===== src/rtl/fifo_rd_ctrl.sv =====
// -----------------------------------------------------------------------------
// fifo_rd_ctrl
//
// Read-side controller of a dual-clock FIFO. Everything here runs on the read
// clock. The Gray write pointer from the write domain is synchronised through
// two flops and compared with the registered Gray read pointer to detect
// empty. The controller owns the binary and Gray read pointers, drives the
// memory read address, and presents words through a registered valid/ready
// output stage, which gives first-word-fall-through behaviour.
//
// Optional feature: define FIFO_RD_LEVEL_EN to get a registered fill level.
// Without it, level is tied to zero and no converter or subtractor is built.
//
// Parameters
//   W   memory address width; pointers are W+1 bits
//   DW  data width
//
// Ports
//   clk       in   read-domain clock
//   rst       in   asynchronous reset, active-high
//   G_WR_PTR  in   Gray write pointer from the write domain (unsynchronised)
//   RD_DATA   in   memory read data, combinational from RD_ADDR
//   rd_ready  in   consumer accepts rd_data this cycle
//   RD_ADDR   out  memory read address, low W bits of the binary read pointer
//   G_RD_PTR  out  registered Gray read pointer, sent to the write domain
//   empty     out  memory holds no unread word (output register not counted)
//   rd_valid  out  rd_data holds a valid word
//   rd_data   out  output data register
//   level     out  words in memory (output register not counted)
// -----------------------------------------------------------------------------
module fifo_rd_ctrl #(
    parameter int W  = 8,
    parameter int DW = 8
) (
    input  logic          clk,
    input  logic          rst,
    input  logic [W:0]    G_WR_PTR,
    input  logic [DW-1:0] RD_DATA,
    input  logic          rd_ready,
    output logic [W-1:0]  RD_ADDR,
    output logic [W:0]    G_RD_PTR,
    output logic          empty,
    output logic          rd_valid,
    output logic [DW-1:0] rd_data,
    output logic [W:0]    level
);

    typedef enum logic {
        IDLE  = 1'b0,
        VALID = 1'b1
    } state_t;

    function automatic logic [W:0] gray(input logic [W:0] b);
        return b ^ (b >> 1);
    endfunction

    state_t     state, state_next;
    logic [W:0] wq1, wq2;
    logic [W:0] rd_ptr, rd_ptr_next;
    logic       load;

    // -------------------------------------------------------------------------
    // Write-pointer synchroniser. Only wq2 is used downstream.
    // -------------------------------------------------------------------------
    always_ff @(posedge clk or posedge rst) begin
        if (rst) begin
            wq1 <= '0;
            wq2 <= '0;
        end else begin
            // NOTE: sequential state uses non-blocking assignments so every
            // flop samples the pre-edge value; blocking here would collapse
            // the two synchroniser stages into one.
            wq1 <= G_WR_PTR;
            wq2 <= wq1;
        end
    end

    // Both operands are registers, so empty never glitches from input noise.
    // It lags a write by the synchroniser depth but is never falsely low.
    assign empty    = (G_RD_PTR == wq2);
    assign rd_valid = (state == VALID);
    assign RD_ADDR  = rd_ptr[W-1:0];

    // Load whenever there is a word and the output register is free or being
    // emptied this cycle; accept and load together give zero-bubble streaming.
    assign load = !empty && (!rd_valid || rd_ready);

    // -------------------------------------------------------------------------
    // Output-stage next state and read-pointer advance.
    // -------------------------------------------------------------------------
    always_comb begin
        // NOTE: every signal written here gets a default first, so no path
        // leaves it unassigned and no latch is inferred.
        state_next  = state;
        rd_ptr_next = rd_ptr;
        if (load) begin
            state_next  = VALID;
            rd_ptr_next = rd_ptr + 1'b1;
        end else if (rd_valid && rd_ready) begin
            state_next = IDLE;
        end
    end

    always_ff @(posedge clk or posedge rst) begin
        if (rst) begin
            state    <= IDLE;
            rd_ptr   <= '0;
            G_RD_PTR <= '0;
            rd_data  <= '0;
        end else begin
            state    <= state_next;
            rd_ptr   <= rd_ptr_next;
            // Registered from the next binary value so the Gray pointer seen
            // by the write domain changes exactly one bit per step.
            G_RD_PTR <= gray(rd_ptr_next);
            if (load) begin
                rd_data <= RD_DATA;
            end
        end
    end

    // -------------------------------------------------------------------------
    // Optional fill level.
    // -------------------------------------------------------------------------
`ifdef FIFO_RD_LEVEL_EN
    logic [W:0] wq2_bin;

    // Bit i of the binary value is the XOR of Gray bits W..i; computing it
    // from the shifted vector avoids a self-referencing combinational chain.
    always_comb begin
        wq2_bin = '0;
        for (int i = 0; i <= W; i++) begin
            wq2_bin[i] = ^(wq2 >> i);
        end
    end

    always_ff @(posedge clk or posedge rst) begin
        if (rst) begin
            level <= '0;
        end else begin
            level <= wq2_bin - rd_ptr;
        end
    end
`else
    assign level = '0;
`endif

endmodule


===== config.mk =====
export PLATFORM = ihp-sg13g2
export DESIGN_NAME = fifo_rd_ctrl
export DESIGN_NICKNAME = d
export VERILOG_FILES = /design/src/rtl/fifo_rd_ctrl.sv
export SDC_FILE = /design/constraint.sdc
export NUM_CORES = 1
export LEC_CHECK = 0
export BUFFER_PORTS_ARGS = -buffer_cell sg13g2_buf_4
export CAP_MARGIN = 20
export CORE_MARGIN = 25
export CORE_UTILIZATION = 55
export DETAILED_ROUTE_END_ITERATION = 10
export PLACE_DENSITY_LB_ADDON = 0.1
export SYNTH_ARGS = -nofsm -noshare
export SYNTH_HDL_FRONTEND = slang
export SYNTH_SLANG_ARGS = --single-unit

===== constraint.sdc =====
create_clock -name clk -period 3.3 [get_ports clk]
set_input_delay 0.165 -clock clk [delete_from_list [all_inputs] [get_ports clk]]
set_output_delay 0.165 -clock clk [all_outputs]
set_load 0.02 [all_outputs]

===== ihp-sg13g2_excerpts/config.mk =====
# Excerpt of ihp-sg13g2/config.mk
# A value set with ?= is a default, which the design's own settings replace.
export DONT_USE_CELLS += \
sg13g2_lgcp_1 \
sg13g2_sighold \
sg13g2_slgcp_1 \
sg13g2_dfrbp_2
export IO_PLACER_V ?= Metal2
export IO_PLACER_H ?= Metal3
export MIN_ROUTING_LAYER    ?= Metal2
export MAX_ROUTING_LAYER    ?= Metal5

===== ihp-sg13g2_excerpts/tech.lef =====
# Excerpt of ihp-sg13g2/lef/sg13g2_tech.lef
LAYER Metal2
  TYPE ROUTING ;
  DIRECTION VERTICAL ;
  PITCH 0.48 ;
  WIDTH 0.20 ;
END Metal2
LAYER Metal3
  TYPE ROUTING ;
  DIRECTION HORIZONTAL ;
  PITCH 0.42 ;
  WIDTH 0.20 ;
END Metal3
LAYER Metal4
  TYPE ROUTING ;
  DIRECTION VERTICAL ;
  PITCH 0.48 ;
  WIDTH 0.20 ;
END Metal4
LAYER Metal5
  TYPE ROUTING ;
  DIRECTION HORIZONTAL ;
  PITCH 0.42 ;
  WIDTH 0.20 ;
END Metal5
# Excerpt of ihp-sg13g2/lef/sg13g2_stdcell.lef
SITE CoreSite
  CLASS CORE ;
  SIZE 0.48 BY 3.78 ;
END CoreSite

===== ihp-sg13g2_excerpts/setRC.tcl =====
# Excerpt of ihp-sg13g2/setRC.tcl
# Resistance in kohm and capacitance in pF, per um of wire. Final timing uses extracted values instead.
set_layer_rc -layer Metal2 -resistance 2.53519E-03 -capacitance 1.69121E-04
set_layer_rc -layer Metal3 -resistance 1.54329E-03 -capacitance 1.82832E-04
set_layer_rc -layer Metal4 -resistance 6.31424E-04 -capacitance 1.66454E-04
set_layer_rc -layer Metal5 -resistance 6.84051E-04 -capacitance 8.57431E-05
set_wire_rc -signal -resistance 2.07259E-03 -capacitance 1.73072E-04
set_wire_rc -clock -resistance 2.48603E-03 -capacitance 1.44812E-04

===== ihp-sg13g2_excerpts/cells.lib =====
/* Excerpt of the cell library that the flow read, with its values unchanged. Cells: for some kinds
   of gate, the type with the most instances after synthesis (run 1). It also covers part of the
   worst setup path after synthesis (run 1). Some of that path's arcs have their delay table, with
   only the index points near the path's slews and loads. Of an arc's conditions, only those that
   set its delay on the path are kept. The other tables are samples, cut to their first index
   points. Other cells, attributes and tables are omitted. */
/* ihp-sg13g2/lib/sg13g2_stdcell_typ_1p20V_25C.lib */
library (sg13g2_stdcell_typ_1p20V_25C) {
  delay_model : table_lookup;
  capacitive_load_unit (1,pf);
  leakage_power_unit : "1pW";
  time_unit : "1ns";
  voltage_unit : "1V";
  input_threshold_pct_fall : 50;
  input_threshold_pct_rise : 50;
  nom_temperature : 25;
  nom_voltage : 1.2;
  output_threshold_pct_fall : 50;
  output_threshold_pct_rise : 50;
  slew_lower_threshold_pct_fall : 20;
  slew_lower_threshold_pct_rise : 20;
  slew_upper_threshold_pct_fall : 80;
  slew_upper_threshold_pct_rise : 80;
  operating_conditions (sg13g2_stdcell_typ_1p20V_25C) {
    process : 1;
    temperature : 25;
    voltage : 1.2;
  }
  lu_table_template (TIMING_DELAY_7x7ds1) {
    variable_1 : input_net_transition;
    variable_2 : total_output_net_capacitance;
  }
  power_lut_template (passive_POWER_7x1ds1) {
    variable_1 : input_transition_time;
  }
  cell (sg13g2_buf_1) {
    area : 7.2576;
    cell_leakage_power : 110.317;
    pin (X) {
      direction : "output";
      function : "A";
    }
    pin (A) {
      direction : "input";
      capacitance : 0.00226339;
    }
  }
  cell (sg13g2_buf_4) {
    area : 14.5152;
    pin (X) {
      direction : "output";
      function : "A";
      timing () {
        related_pin : "A";
        timing_sense : positive_unate;
        timing_type : combinational;
        cell_fall (TIMING_DELAY_7x7ds1) {
          index_1 ("0.0186, 0.0966, 0.174");
          index_2 ("0.001, 0.0936");
          values ( \
            "0.0624446, 0.126646", \
            "0.0998451, 0.165055", \
            "0.124525, 0.191821" \
          );
        }
      }
    }
    pin (A) {
      direction : "input";
      capacitance : 0.00370215;
    }
  }
  cell (sg13g2_dfrbpq_1) {
    area : 48.9888;
    cell_leakage_power : 510.516;
    pin (Q) {
      direction : "output";
      function : "IQ";
    }
    pin (CLK) {
      direction : "input";
      capacitance : 0.00276968;
      internal_power () {
        rise_power (passive_POWER_7x1ds1) {
          index_1 ("0.0186, 0.0966");
          values ( \
            "0.0110468, 0.0106605" \
          );
        }
      }
    }
    pin (D) {
      direction : "input";
      capacitance : 0.00141962;
    }
    pin (RESET_B) {
      direction : "input";
      capacitance : 0.00508666;
    }
    ff (IQ,IQN) {
      clear : "RESET_B'";
      clocked_on : "CLK";
      next_state : "D";
    }
  }
  cell (sg13g2_mux2_1) {
    area : 18.144;
    cell_leakage_power : 246.339;
    pin (X) {
      direction : "output";
      function : "(!S*A0)+(S*A1)";
      timing () {
        related_pin : "S";
        timing_sense : negative_unate;
        timing_type : combinational;
        when : "(A0 * !A1)";
        cell_rise (TIMING_DELAY_7x7ds1) {
          index_1 ("0.0186, 0.0966");
          index_2 ("0.001, 0.0234");
          values ( \
            "0.115562, 0.184804", \
            "0.148863, 0.218209" \
          );
        }
      }
    }
    pin (A0) {
      direction : "input";
      capacitance : 0.00278055;
    }
    pin (A1) {
      direction : "input";
      capacitance : 0.00288461;
    }
    pin (S) {
      direction : "input";
      capacitance : 0.00505031;
    }
  }
  cell (sg13g2_nand4_1) {
    area : 10.8864;
    pin (Y) {
      direction : "output";
      function : "!(A*B*C*D)";
      timing () {
        related_pin : "D";
        timing_sense : negative_unate;
        timing_type : combinational;
        cell_fall (TIMING_DELAY_7x7ds1) {
          index_1 ("0.0966, 0.174");
          index_2 ("0.001, 0.0234");
          values ( \
            "0.108794, 0.289985", \
            "0.1265, 0.313436" \
          );
        }
      }
    }
    pin (A) {
      direction : "input";
      capacitance : 0.00287103;
    }
    pin (B) {
      direction : "input";
      capacitance : 0.00301034;
    }
    pin (C) {
      direction : "input";
      capacitance : 0.00302907;
    }
    pin (D) {
      direction : "input";
      capacitance : 0.00299934;
    }
  }
  cell (sg13g2_nor4_1) {
    area : 10.8864;
    pin (Y) {
      direction : "output";
      function : "!(A+B+C+D)";
      timing () {
        related_pin : "A";
        timing_sense : negative_unate;
        timing_type : combinational;
        cell_rise (TIMING_DELAY_7x7ds1) {
          index_1 ("0.0186, 0.0966, 0.174");
          index_2 ("0.001, 0.0234");
          values ( \
            "0.11587, 0.382602", \
            "0.141161, 0.408673", \
            "0.158012, 0.427982" \
          );
        }
      }
    }
    pin (A) {
      direction : "input";
      capacitance : 0.00298675;
    }
    pin (B) {
      direction : "input";
      capacitance : 0.003003;
    }
    pin (C) {
      direction : "input";
      capacitance : 0.00297233;
    }
    pin (D) {
      direction : "input";
      capacitance : 0.00283259;
    }
  }
  cell (sg13g2_xnor2_1) {
    area : 14.5152;
    cell_leakage_power : 194.767;
    pin (Y) {
      direction : "output";
      function : "!(A^B)";
    }
    pin (A) {
      direction : "input";
      capacitance : 0.00562179;
    }
    pin (B) {
      direction : "input";
      capacitance : 0.00508831;
    }
  }
  cell (sg13g2_xor2_1) {
    area : 14.5152;
    pin (X) {
      direction : "output";
      function : "(A^B)";
      timing () {
        related_pin : "A";
        timing_sense : positive_unate;
        timing_type : combinational;
        when : "!B";
        cell_fall (TIMING_DELAY_7x7ds1) {
          index_1 ("0.0186, 0.0966, 0.174");
          index_2 ("0.001, 0.0234");
          values ( \
            "0.0876569, 0.14919", \
            "0.116582, 0.179129", \
            "0.136023, 0.200303" \
          );
        }
      }
    }
    pin (A) {
      direction : "input";
      capacitance : 0.00574527;
    }
    pin (B) {
      direction : "input";
      capacitance : 0.00513561;
    }
  }
}

======== Cells and area after synthesis (run 1), for the excerpt's cell types ========
cells by type
  cell type                      number  total area (um^2)
  dfrbpq_1                       44      2155.5
  xnor2_1                        17      246.8
  xor2_1                         9       130.6
  buf_1                          9       65.3
  mux2_1                         8       145.2
  buf_4                          2       29.0
  nand4_1                        1       10.9
  nor4_1                         1       10.9
  types not in the excerpt (10)  33      323.0
  all cells                      124     3117.1

======== Worst setup path after synthesis (run 1), arc by arc ========
No wires, ideal clock.
launch
  path type ............................... reg-to-reg
  launch clock arrival .................... 0.0000 ns
arcs
  cell type  arc       edges         input slew (ns)  fanout  load capacitance (pF)  arc delay (ns)  arrival at the output (ns)
  dfrbpq_1   CLK -> Q  rise -> fall  0.0000           2       0.0257                 0.2052          0.2052
  xor2_1     A -> X    fall -> fall  0.0855           1       0.0030                 0.1181          0.3232
  nor4_1     A -> Y    fall -> rise  0.0490           1       0.0031                 0.1510          0.4743
  nand4_1    D -> Y    rise -> fall  0.1183           1       0.0036                 0.1345          0.6088
  buf_4      A -> X    fall -> fall  0.0834           9       0.0268                 0.1116          0.7204
  and2_1     A -> X    fall -> fall  0.0370           1       0.0084                 0.0829          0.8034
  buf_8      A -> X    fall -> fall  0.0404           9       0.0451                 0.0890          0.8924
  mux2_1     S -> X    fall -> rise  0.0329           1       0.0014                 0.1230          1.0153
at the end point
  data arrival time ....................... 1.0153 ns
  required time ........................... 3.1827 ns
  setup slack ............................. 2.1674 ns

==> summary.txt, run 1 <==
Worst hold path
  • Hold Crit Start: G_WR_PTR[8]
  • WHS Endpoint: wq1[8]
  • Hold Path Class: in2reg
  • Hold Path Stages: 1

Route
  • WL Metal4: 5 µm
  • DRC Markers: 0
  • Wirelength per Cell: 27.3 µm
  • Detailed router's first-iteration violation count: 92
  • Metal3 wire len: 2.37 mm
  • Post-DR vias/cell: 5.33
  • Total routed wirelength: 5.21 mm
  • 1st-pass router iterations: 4
  • Routed vias: 1018
  • Final ANT Viol Nets: 0
  • Metal2 wire length: roughly 2.8 mm

Worst setup path
  • Critical Path Fanout Max: 8
  • Crit Reg-Reg Endpoint: G_RD_PTR[5]
  • Worst r2r path cells: 7
  • FF-to-FF setup slack: 1.77 ns
  • CP endpoint kind: primary output
  • CP Data Required Time: roughly 3.1 ns
  • CP arrival: 1.41 ns
  • Reg2reg start: G_RD_PTR[8]
  • Setup CP Type: reg2out
  • Worst setup SP type: flip-flop

Pwr
  • NetSw: 0.307 mW
  • Part of the power in registers: 64.1%
  • Sw frac: 21.7%
  • Tot Pwr: 1.42 mW
  • Clock power share: between 15 and 20%
  • Logic pwr share: approximately a fifth
  • Pwr dens: 355 nW/µm²
  • Worst VDD drop: 3670 µV
  • Lkg Pwr: between 100 and 150 nW
  • Cell internal pwr: 1.11 mW

Run status
  • Status: finished clean

Clocking
  • CTS H-tree lvls: 3
  • CTS sink cnt: 44
  • Worst skew pair latency: about 0.23 ns
  • Postcts setup bufs: 0
  • Root buf cell: buf_4
  • Clock buffer depth: 2
  • TritonCTS clock tree: done
  • Clock Pin Slew Worst Setup and Hold Paths: 0.04 ns
  • CTS Buf Count: 9

Synthesis
  • Syn Inst Count: 124
  • Seq cells post-synth: between 40 and 50
  • Synth Cell Area: 3120 µm²
  • Sequential-to-total area share from yosys stat: 69.2%
  • YS warnings: 1
  • Mean Syn Cell Area: approximately 25 µm²
  • Post-synth cell types: 18

Cells and area
  • Most frequent cells in the layout: buf_4, dfrbpq_1, xnor2_1
  • Share of cells above drive strength 1: 28.8%
  • Fin nets: 209
  • Syn-to-layout area delta: 27.8%
  • Antenna Cells: 0
  • Leading cell type in the layout, fill and taps excluded: buf_4
  • Post-route design area: ~4000 µm²

Floorplanning
  • Tapcells: 0
  • Starting Density: 58.3%
  • Core Footprint: roughly 5300 µm²
  • Die height: 125 µm
  • Die W: 125 µm
  • IO Count: 56
  • Die area: approximately 16000 µm²
  • Rows: 19

Global routing
  • Vias in the first global route: 1122
  • Initial antenna violation count: 0
  • Grt ovf: 0
  • Pin count of the biggest net entering global routing: 9
  • Total global-route track usage: 4.94%
  • First-pass GRT wire length: 8.14 mm

Placed design
  • Routability congestion estimate: 0.567
  • Input/output buffers: 46
  • Worst slack at placement: about 1.8 ns
  • Post-DP HPWL: 4.11 mm
  • Cell Area, Placed: 3800 µm²

Run
  • Max-cap violation count: 0

Timing
  • Final hold vios: 0
  • Worst-margin pin slew: 0.279 ns
  • Clock skew: 0.00878 ns
  • RSZ-0062 raised after global routing: no
  • Relative slew margins: 88.9%
  • Hold WS: 0.0260 ns
  • Setup ws final: between 1.5 and 2 ns
  • Setup_tns: 0 ns
  • Final period utilization: 47.7%
  • Post-layout minimum cycle time: 1.57 ns
  • Max-fanout violation count: 0
  • Max Slew Vio Count: 0
  • Final setup viols: 0
  • Fmax: approximately 640 MHz
==> cells in the mapped netlist <==
library cell	n	area share [%]
dfrbpq_1	44	69
xnor2_1	17	7.9
buf_1	9	2.1
xor2_1	9	4.2
a21oi_1	8	2.3
mux2_1	8	4.7
nand2_1	8	1.9
and2_1	4	1.2
and4_1	4	1.9
and3_1	3	1.2
buf_4	2	0.93
inv_1	2	0.35
buf_8	1	0.76
nand2b_1	1	0.29
nand4_1	1	0.35
nor3_1	1	0.29
nor4_1	1	0.35
tielo	1	0.23
==> layer usage <==
metal,global-route usage (%),vias up,share of wire [%]
Metal5,0,-,0
Metal4,0,0,0.096
Metal1,-,554,-
Metal3,7.81,2,45
Metal2,12.5,462,54
==> critical path, cell delays in order, from the launching register on <==
cell	delay [ns]
dfrbpq_1	0.23
xor2_1	0.12
nor4_1	0.14
nand4_1	0.31
buf_1	0.20
inv_1	0.07
buf_4	0.11
==> registers in the layout (all words and copies together), names as in the netlist <==
name / flops
wq1: 9
wq2: 9
rd_data: 8
rd_valid: 1
rd_ptr: 8
G_RD_PTR: 9
==> power by group through the flow <==
stage	combinational [mW]	sequential, mW	clock, mW
6_report	0.289	0.907	0.220
5_1_grt	0.319	0.917	0.244
4_1_cts	0.295	0.908	0.225
3_5_place_dp	0.293	0.916	0
3_3_place_gp	0.294	0.912	0
2_1_floorplan	0.110	0.950	0
==> layout make-up <==
type / instances / area, µm²
flip-flops and latches: 44 / 2160
inverters: 2 / 10.9
fillers: 207 / 1360
tie cells: 9 / 65.3
clock buffers: 9 / 131
clock inverters: 4 / 21.8
multi-input cells: 65 / 826
repair buffers: 58 / 773
==> timing repair <==
action | in CTS | in global routing
hold buffers | 0 | 2
resized for setup | 0 | 0
endpoints found under the hold margin | 0 | 2
endpoints found under the setup margin | 0 | 0
==> cells by family after synthesis <==
kind of cell           count (synthesis)  synth area share (%)
buffers and inverters                 14                  4.13
AND/OR/NAND/NOR                       23                  7.39
multiplexers                           8                  4.66
AO/OA/AOI/OAI                          8                  2.33
flip-flops                            44                  69.2
other                                  1                 0.233
XOR/XNOR                              26                  12.1
==> worst max path at each step <==
| stage | endpoint | startpoint | slack, ns | cells past startpoint |
|---|---|---|---|---|
| CTS | empty | G_RD_PTR[0] | 1.69 | 6 |
| detailed placement | G_RD_PTR[5] | G_RD_PTR[0] | 1.80 | 7 |
| floorplan | G_RD_PTR[0] | rst | 2.16 | 1 |
| global placement | G_RD_PTR[4] | G_RD_PTR[0] | 1.99 | 7 |
| finish | empty | G_RD_PTR[8] | 1.73 | 6 |
| global route | empty | G_RD_PTR[0] | 1.53 | 6 |
==> stage by stage <==
step | util (%) | instances
CTS | 73.9 | 189
global placement | 71.1 | 176
global route | 74.5 | 191
detailed placement | 71.1 | 176
finish | 74.5 | 191
floorplan | - | 132
No activity file was read; power rests on OpenSTA's default activity.
==> run 2: changes to the inputs <==
CORE_UTILIZATION = 46   (was 55)
clock period = 1.3 ns   (was 3.3 ns; I/O delays follow)
==> run 2 against run 1 <==
Effect of this change:
- die area rose by 12%
- clock power is 150% higher
- final area is 7.4% higher
- cell count grew 8.9%
- combinational power increased to 2.8 times the previous value
- register-to-register slack got worse by 1.7 ns
- clock skew down 0.0045 ns
==> summary.txt, run 2 (synthesis results as in run 1) <==
Run status
  • Status: finished clean

Cells and area
  • Most frequent cells in the layout: buf_4, dfrbpq_1, xnor2_1
  • Antenna Cells: 0 (unchanged)
  • Leading cell type in the layout, fill and taps excluded: buf_4
  • Top Registers: G_RD_PTR x9, wq1 x9, wq2 x9
  • Fin nets: 226 (+8.1%)
  • Layout fillers: 290 (+40%)
  • Share of cells above drive strength 1: 34.6% (+5.8 points)
  • Post-route design area: 4280 µm² (+7.4%)
  • Final core utilization: 66.0% (-8.5 points)
  • Syn-to-layout area delta: 37.2%

Global routing
  • Vias in the first global route: 1250 (+11%)
  • Pin count of the biggest net entering global routing: 9 (unchanged)
  • Grt ovf: 0 (unchanged)
  • Total global-route track usage: 4.60% (-0.33 points)
  • Initial antenna violation count: 0 (unchanged)
  • First-pass GRT wire length: 8.44 mm (+3.7%)

Floorplanning
  • IO Count: 56 (unchanged)
  • Die W: 132 µm (+5.6%)
  • Core Footprint: 6480 µm² (+21%)
  • Die area: 17500 µm² (+12%)
  • Starting Density: 48.1% (-10 points)
  • Rows: 21 (+2)
  • Tapcells: 0 (unchanged)
  • Die height: 132 µm (+5.6%)

Route
  • Wirelength per Cell: 26.9 µm (-1.4%)
  • Routed vias: 1092 (+7.3%)
  • Total routed wirelength: 5.60 mm (+7.4%)
  • 1st-pass router iterations: 4 (unchanged)
  • DRC Markers: 0 (unchanged)
  • Final ANT Viol Nets: 0 (unchanged)
  • Post-DR vias/cell: 5.25 (-1.5%)
  • Detailed router's first-iteration violation count: 30 (-67%)

Timing
  • Worst-margin pin slew: 0.228 ns (-0.0510 ns)
  • Max Slew Vio Count: 0 (unchanged)
  • Clock skew: 0.00431 ns (-0.00447 ns)
  • Relative slew margins: 90.9% (+2.0 points)
  • Final period utilization: 92.5%
  • Setup_tns: 0 ns (unchanged)
  • Final setup viols: 0 (unchanged)
  • Final hold vios: 0 (unchanged)
  • Fmax: between 800 and 900 MHz
  • Setup ws final: 0.0975 ns (-1.63 ns)
  • Max-fanout violation count: 0 (unchanged)
  • RSZ-0062 raised after global routing: yes
  • Post-layout minimum cycle time: around 1.2 ns

Run
  • Max-cap violation count: 0 (unchanged)

Pwr
  • Clock power share: 15.0% (-0.5 points)
  • Pwr dens: 854 nW/µm² (+140%)
  • NetSw: 0.803 mW (+160%)
  • Logic pwr share: 22.0% (+1.6 points)
  • Worst VDD drop: 17500 µV (+380%)
  • Lkg Pwr: 175 nW (+47%)
  • Cell internal pwr: 2.85 mW (+160%)
  • Part of the power in registers: 63.0% (-1.1 points)
  • Sw frac: 22.0% (+0.31 points)

Placed design
  • Worst slack at placement: -0.0514 ns (-1.85 ns)
  • Routability congestion estimate: 0.526 (-7.3%)
  • Cell Area, Placed: 3850 µm² (+1.3%)
  • Input/output buffers: 46 (unchanged)
  • Post-DP HPWL: 4.38 mm (+6.6%)

Clocking
  • TritonCTS clock tree: done
  • CTS H-tree lvls: 3 (unchanged)
  • CTS sink cnt: 44 (unchanged)
  • Clock Pin Slew Worst Setup and Hold Paths: 0.05 ns (about the same)
  • Root buf cell: buf_4
  • CTS Buf Count: 9 (unchanged)
  • Clock buffer depth: 2 (unchanged)
  • Worst skew pair latency: 0.23 ns (about the same)

Worst setup path
  • CP Data Required Time: 1.40 ns (-1.73 ns)
  • Critical Path Fanout Max: 3 (-5)
  • CP arrival: 1.30 ns (-0.11 ns)
  • Worst setup SP type: flip-flop
  • Setup CP Type: reg2reg
  • Worst r2r path cells: 8 (+1)
  • CP endpoint kind: flip-flop

Worst hold path
  • Hold Path Class: in2reg
  • Hold Path Stages: 2 (+1)
[run 2: cell types whose count changed in the layout (fill, tap and decap cells not counted), moves of 3 or more]
cell / previous run / this run
a21oi_2: 0 / 5
a21oi_1: 8 / 3
buf_2: 0 / 4
buf_1: 10 / 13
buf_8: 0 / 3
dlygate4sd3_1: 2 / 9
[run 2: critical path, stage by stage, from the launching register on]
cell and delay [ns]:
dfrbpq_1 0.19, xor2_1 0.11, nor4_2 0.16, nand4_1 0.18
buf_2 0.13, buf_2 0.09, buf_8 0.07, a21oi_2 0.06
xnor2_1 0.09
[run 2: worst paths after layout]
path                        startpoint          end  slack [ns]
max                        G_RD_PTR[8]  G_RD_PTR[3]         0.1
min                         RD_DATA[0]   rd_data[0]        0.03
max reg2reg                G_RD_PTR[8]  G_RD_PTR[3]         0.1
min reg2reg                     wq1[5]       wq2[5]        0.20
max in group asynchronous          rst       wq2[8]        0.74
min in group asynchronous          rst   rd_data[3]        0.08
[run 2: power groups by stage]
stage | Clock, mW | Sequential [mW] | Combinational [mW]
after CTS | 0.565 | 2.29 | 0.805
after floorplan | 0 | 2.41 | 0.280
after global routing | 0.617 | 2.33 | 0.885
after global placement | 0 | 2.31 | 0.773
final | 0.547 | 2.30 | 0.804
after detailed placement | 0 | 2.31 | 0.778
[run 2: timing repair]
action                                  CTS  global route
cloned                                    0             0
hold buffers                              9             0
endpoints found under the hold margin     9             0
pin swaps                                 1             3
setup buffers                             2             2
endpoints found under the setup margin   19            19
gates resized for setup                   2            18
[run 2: layer usage]
layer   routed length [µm]  vias up  global-route usage, %
Metal5                   0        -                      0
Metal4                  11        0                      0
Metal3                2580        4                   7.54
Metal2                3000      495                   11.3
Metal1                   -      593                      -
[run 2: area by class of cell]
class / instances / area [µm²] / share of cell area (%)
clock buffers: 9 / 131 / 3.05
clock inverters: 4 / 21.8 / 0.509
inverters: 2 / 12.7 / 0.297
multi-input cells: 65 / 873 / 20.4
flip-flops and latches: 44 / 2160 / 50.4
tie cells: 9 / 65.3 / 1.53
repair buffers: 75 / 1020 / 23.8
[run 2: metrics by stage]
stage | total power, mW | hold slack (ns) | instances
2_1_floorplan | 2.69 | 0.0972 | 132
3_3_place_gp | 3.08 | 0.157 | 182
3_5_place_dp | 3.09 | 0.158 | 182
4_1_cts | 3.66 | 0.0176 | 206
5_1_grt | 3.83 | 0.00212 | 208
6_report | 3.65 | 0.0264 | 208
==> run 3: changes to the inputs <==
clock period = 1.1 ns   (was 1.3 ns; I/O delays follow)
==> run 3 against run 2 <==
Effect of this change:
- the flow now finishes with violations (negative setup slack)
- final area is 6.2% higher
- combinational power grew 36%
- clock skew increased by 0.0039 ns
- core utilization is 4.1 points higher
- non-clock buffer count increased by 19
- register-to-register slack got worse by 0.20 ns
- routed wire length is 4.4% higher
==> summary.txt, run 3 (synthesis results as in run 1) <==
Route
  • Routed vias: 1147 (+5.0%)
  • 1st-pass router iterations: 4 (unchanged)
  • Detailed router's first-iteration violation count: 37 (+23%)
  • DRC Markers: 0 (unchanged)
  • Post-DR vias/cell: 5.05 (-3.8%)
  • Wirelength per Cell: 25.8 µm (-4.3%)
  • Final ANT Viol Nets: 0 (unchanged)
  • Total routed wirelength: 5.85 mm (+4.4%)

Global routing
  • Grt ovf: 0 (unchanged)
  • Grt Metal3 use: 7.46% (-0.081 points)
  • Vias in the first global route: 1240 (-0.80%)
  • Initial antenna violation count: 0 (unchanged)
  • GR peak layer: Metal2
  • Metal4 Resource Use GR: 0% (unchanged)
  • Pin count of the biggest net entering global routing: 9 (unchanged)
  • Total global-route track usage: 4.89% (+0.29 points)
  • Metal2 GRT Util: 12.7% (+1.4 points)
  • First-pass GRT wire length: 8.88 mm (+5.3%)

Worst setup path
  • Cells along the critical path: xor2_1 -> nor4_2 -> nand4_1 -> buf_4 -> buf_8 -> and2_1 -> buf_4 -> mux2_1
  • Max stage delay on crit path: 0.19 ns (about the same)
  • Worst setup SP type: flip-flop
  • Setup CP Type: reg2reg
  • CP arrival: 1.31 ns (about the same)
  • CP endpoint kind: flip-flop
  • Crit path top cell by count: buf_4
  • Slowest cell on the critical path: dfrbpq_2
  • Critical Path Fanout Max: 6 (+3)
  • Crit-path leading delay family: simple AND/OR/NAND/NOR gates
  • Buffers & Inverters on Critical Path: 3 (unchanged)
  • CP Data Required Time: 1.21 ns (-0.19 ns)

Timing
  • Fmax: 835 MHz (+0.36%)
  • Clock skew: 0.00823 ns (+0.00392 ns)
  • Final period utilization: 109% (+16 points)
  • Worst-margin pin slew: 0.211 ns (-0.0160 ns)
  • Final setup viols: 24 (+24)
  • Setup ws final: -0.0982 ns (-0.196 ns)
  • Final hold vios: 0 (unchanged)
  • Post-layout minimum cycle time: 1.20 ns (-0.00429 ns)
  • Relative slew margins: 91.6% (+0.64 points)
  • Max-fanout violation count: 0 (unchanged)
  • Max Slew Vio Count: 0 (unchanged)
  • RSZ-0062 raised after global routing: yes

Run status
  • Violated checks: negative setup slack
  • Status: finished, violations left

Floorplanning
  • Starting Density: 48.1% (unchanged)
  • Die W: 132 µm (unchanged)
  • Die height: 132 µm (unchanged)
  • Core Footprint: 6480 µm² (unchanged)
  • Rows: 21 (unchanged)
  • Tapcells: 0 (unchanged)
  • IO Count: 56 (unchanged)
  • Die area: 17500 µm² (unchanged)

Clocking
  • Worst skew pair latency: 0.23 ns (about the same)
  • Clock Pin Slew Worst Setup and Hold Paths: 0.04 ns (about the same)
  • TritonCTS clock tree: done
  • CTS Buf Count: 9 (unchanged)
  • CTS sink cnt: 44 (unchanged)
  • CTS H-tree lvls: 3 (unchanged)
  • Clock buffer depth: 2 (unchanged)
  • Root buf cell: buf_4

Placed design
  • Input/output buffers: 46 (unchanged)
  • Cell Area, Placed: 3980 µm² (+3.4%)
  • Routability congestion estimate: 0.524 (-0.21%)
  • Post-DP HPWL: 4.57 mm (+4.3%)

Cells and area
  • Top Registers: G_RD_PTR x9, wq1 x9, wq2 x9
  • Layout fillers: 287 (-1.0%)
  • Share of cells above drive strength 1: 35.2% (+0.63 points)
  • Leading cell type in the layout, fill and taps excluded: buf_4
  • Antenna Cells: 0 (unchanged)
  • Post-route design area: 4540 µm² (+6.2%)
  • Syn-to-layout area delta: 45.7%
  • Most frequent cells in the layout: buf_4, dfrbpq_1, buf_1
  • Fin nets: 245 (+8.4%)

Pwr
  • Worst VDD drop: 10100 µV (-43%)
  • Tot Pwr: 4.40 mW (+21%)
  • Pwr dens: 970 nW/µm² (+14%)
  • Lkg Pwr: 161 nW (-7.9%)

Run
  • Max-cap violation count: 0 (unchanged)

Worst hold path
  • Hold Path Class: in2reg
[run 3: routing by layer]
layer | up-vias | routed length [µm]
Metal1 | 631 | -
Metal2 | 508 | 3390
Metal3 | 8 | 2420
Metal4 | 0 | 39
Metal5 | - | 0
[run 3: layout make-up]
| cell class | count | area (µm²) | share of cell area, % |
|---|---|---|---|
| clock buffers | 9 | 131 | 2.88 |
| clock inverters | 4 | 21.8 | 0.479 |
| inverters | 2 | 16.3 | 0.360 |
| multi-input cells | 65 | 887 | 19.5 |
| flip-flops and latches | 44 | 2160 | 47.5 |
| tie cells | 9 | 65.3 | 1.44 |
| repair buffers | 94 | 1260 | 27.8 |
[run 3: power breakdown]
group          switching (mW)  internal [mW]  total [mW]
clock network           0.335          0.311       0.646
logic                   0.511          0.584        1.09
registers               0.132           2.53        2.66
[run 3: worst paths after layout]
check	to	slack [ns]	cells after the start	start
worst min-delay path	rd_data[1]	0.02	2	RD_DATA[1]
worst max-delay path	rd_data[6]	-0.1	8	G_RD_PTR[0]
max in group asynchronous	wq2[5]	0.64	3	rst
min in group asynchronous	G_RD_PTR[3]	0.18	2	rst
worst max register to register	rd_data[6]	-0.1	8	G_RD_PTR[0]
worst min register to register	wq2[2]	0.19	0	wq1[2]
[run 3: metrics by stage]
step	util [%]	hold WS, ns	setup WS, ns	std cells	setup TNS [ns]
after floorplan	-	0.0872	0.000866	132	0
after global placement	61.5	0.147	-0.124	193	-1.87
after detailed placement	61.5	0.147	-0.118	193	-1.60
after CTS	67.5	0.00931	-0.140	218	-2.15
after global routing	70.1	0.00206	-0.200	227	-4.01
final	70.1	0.0225	-0.0982	227	-1.33
[run 3: timing repair]
action | in CTS | in global routing
endpoints found under the setup margin | 26 | 26
pin swaps | 2 | 3
hold buffers | 9 | 7
resized for setup | 10 | 8
setup buffers | 3 | 2
hold endpoints to repair | 9 | 7
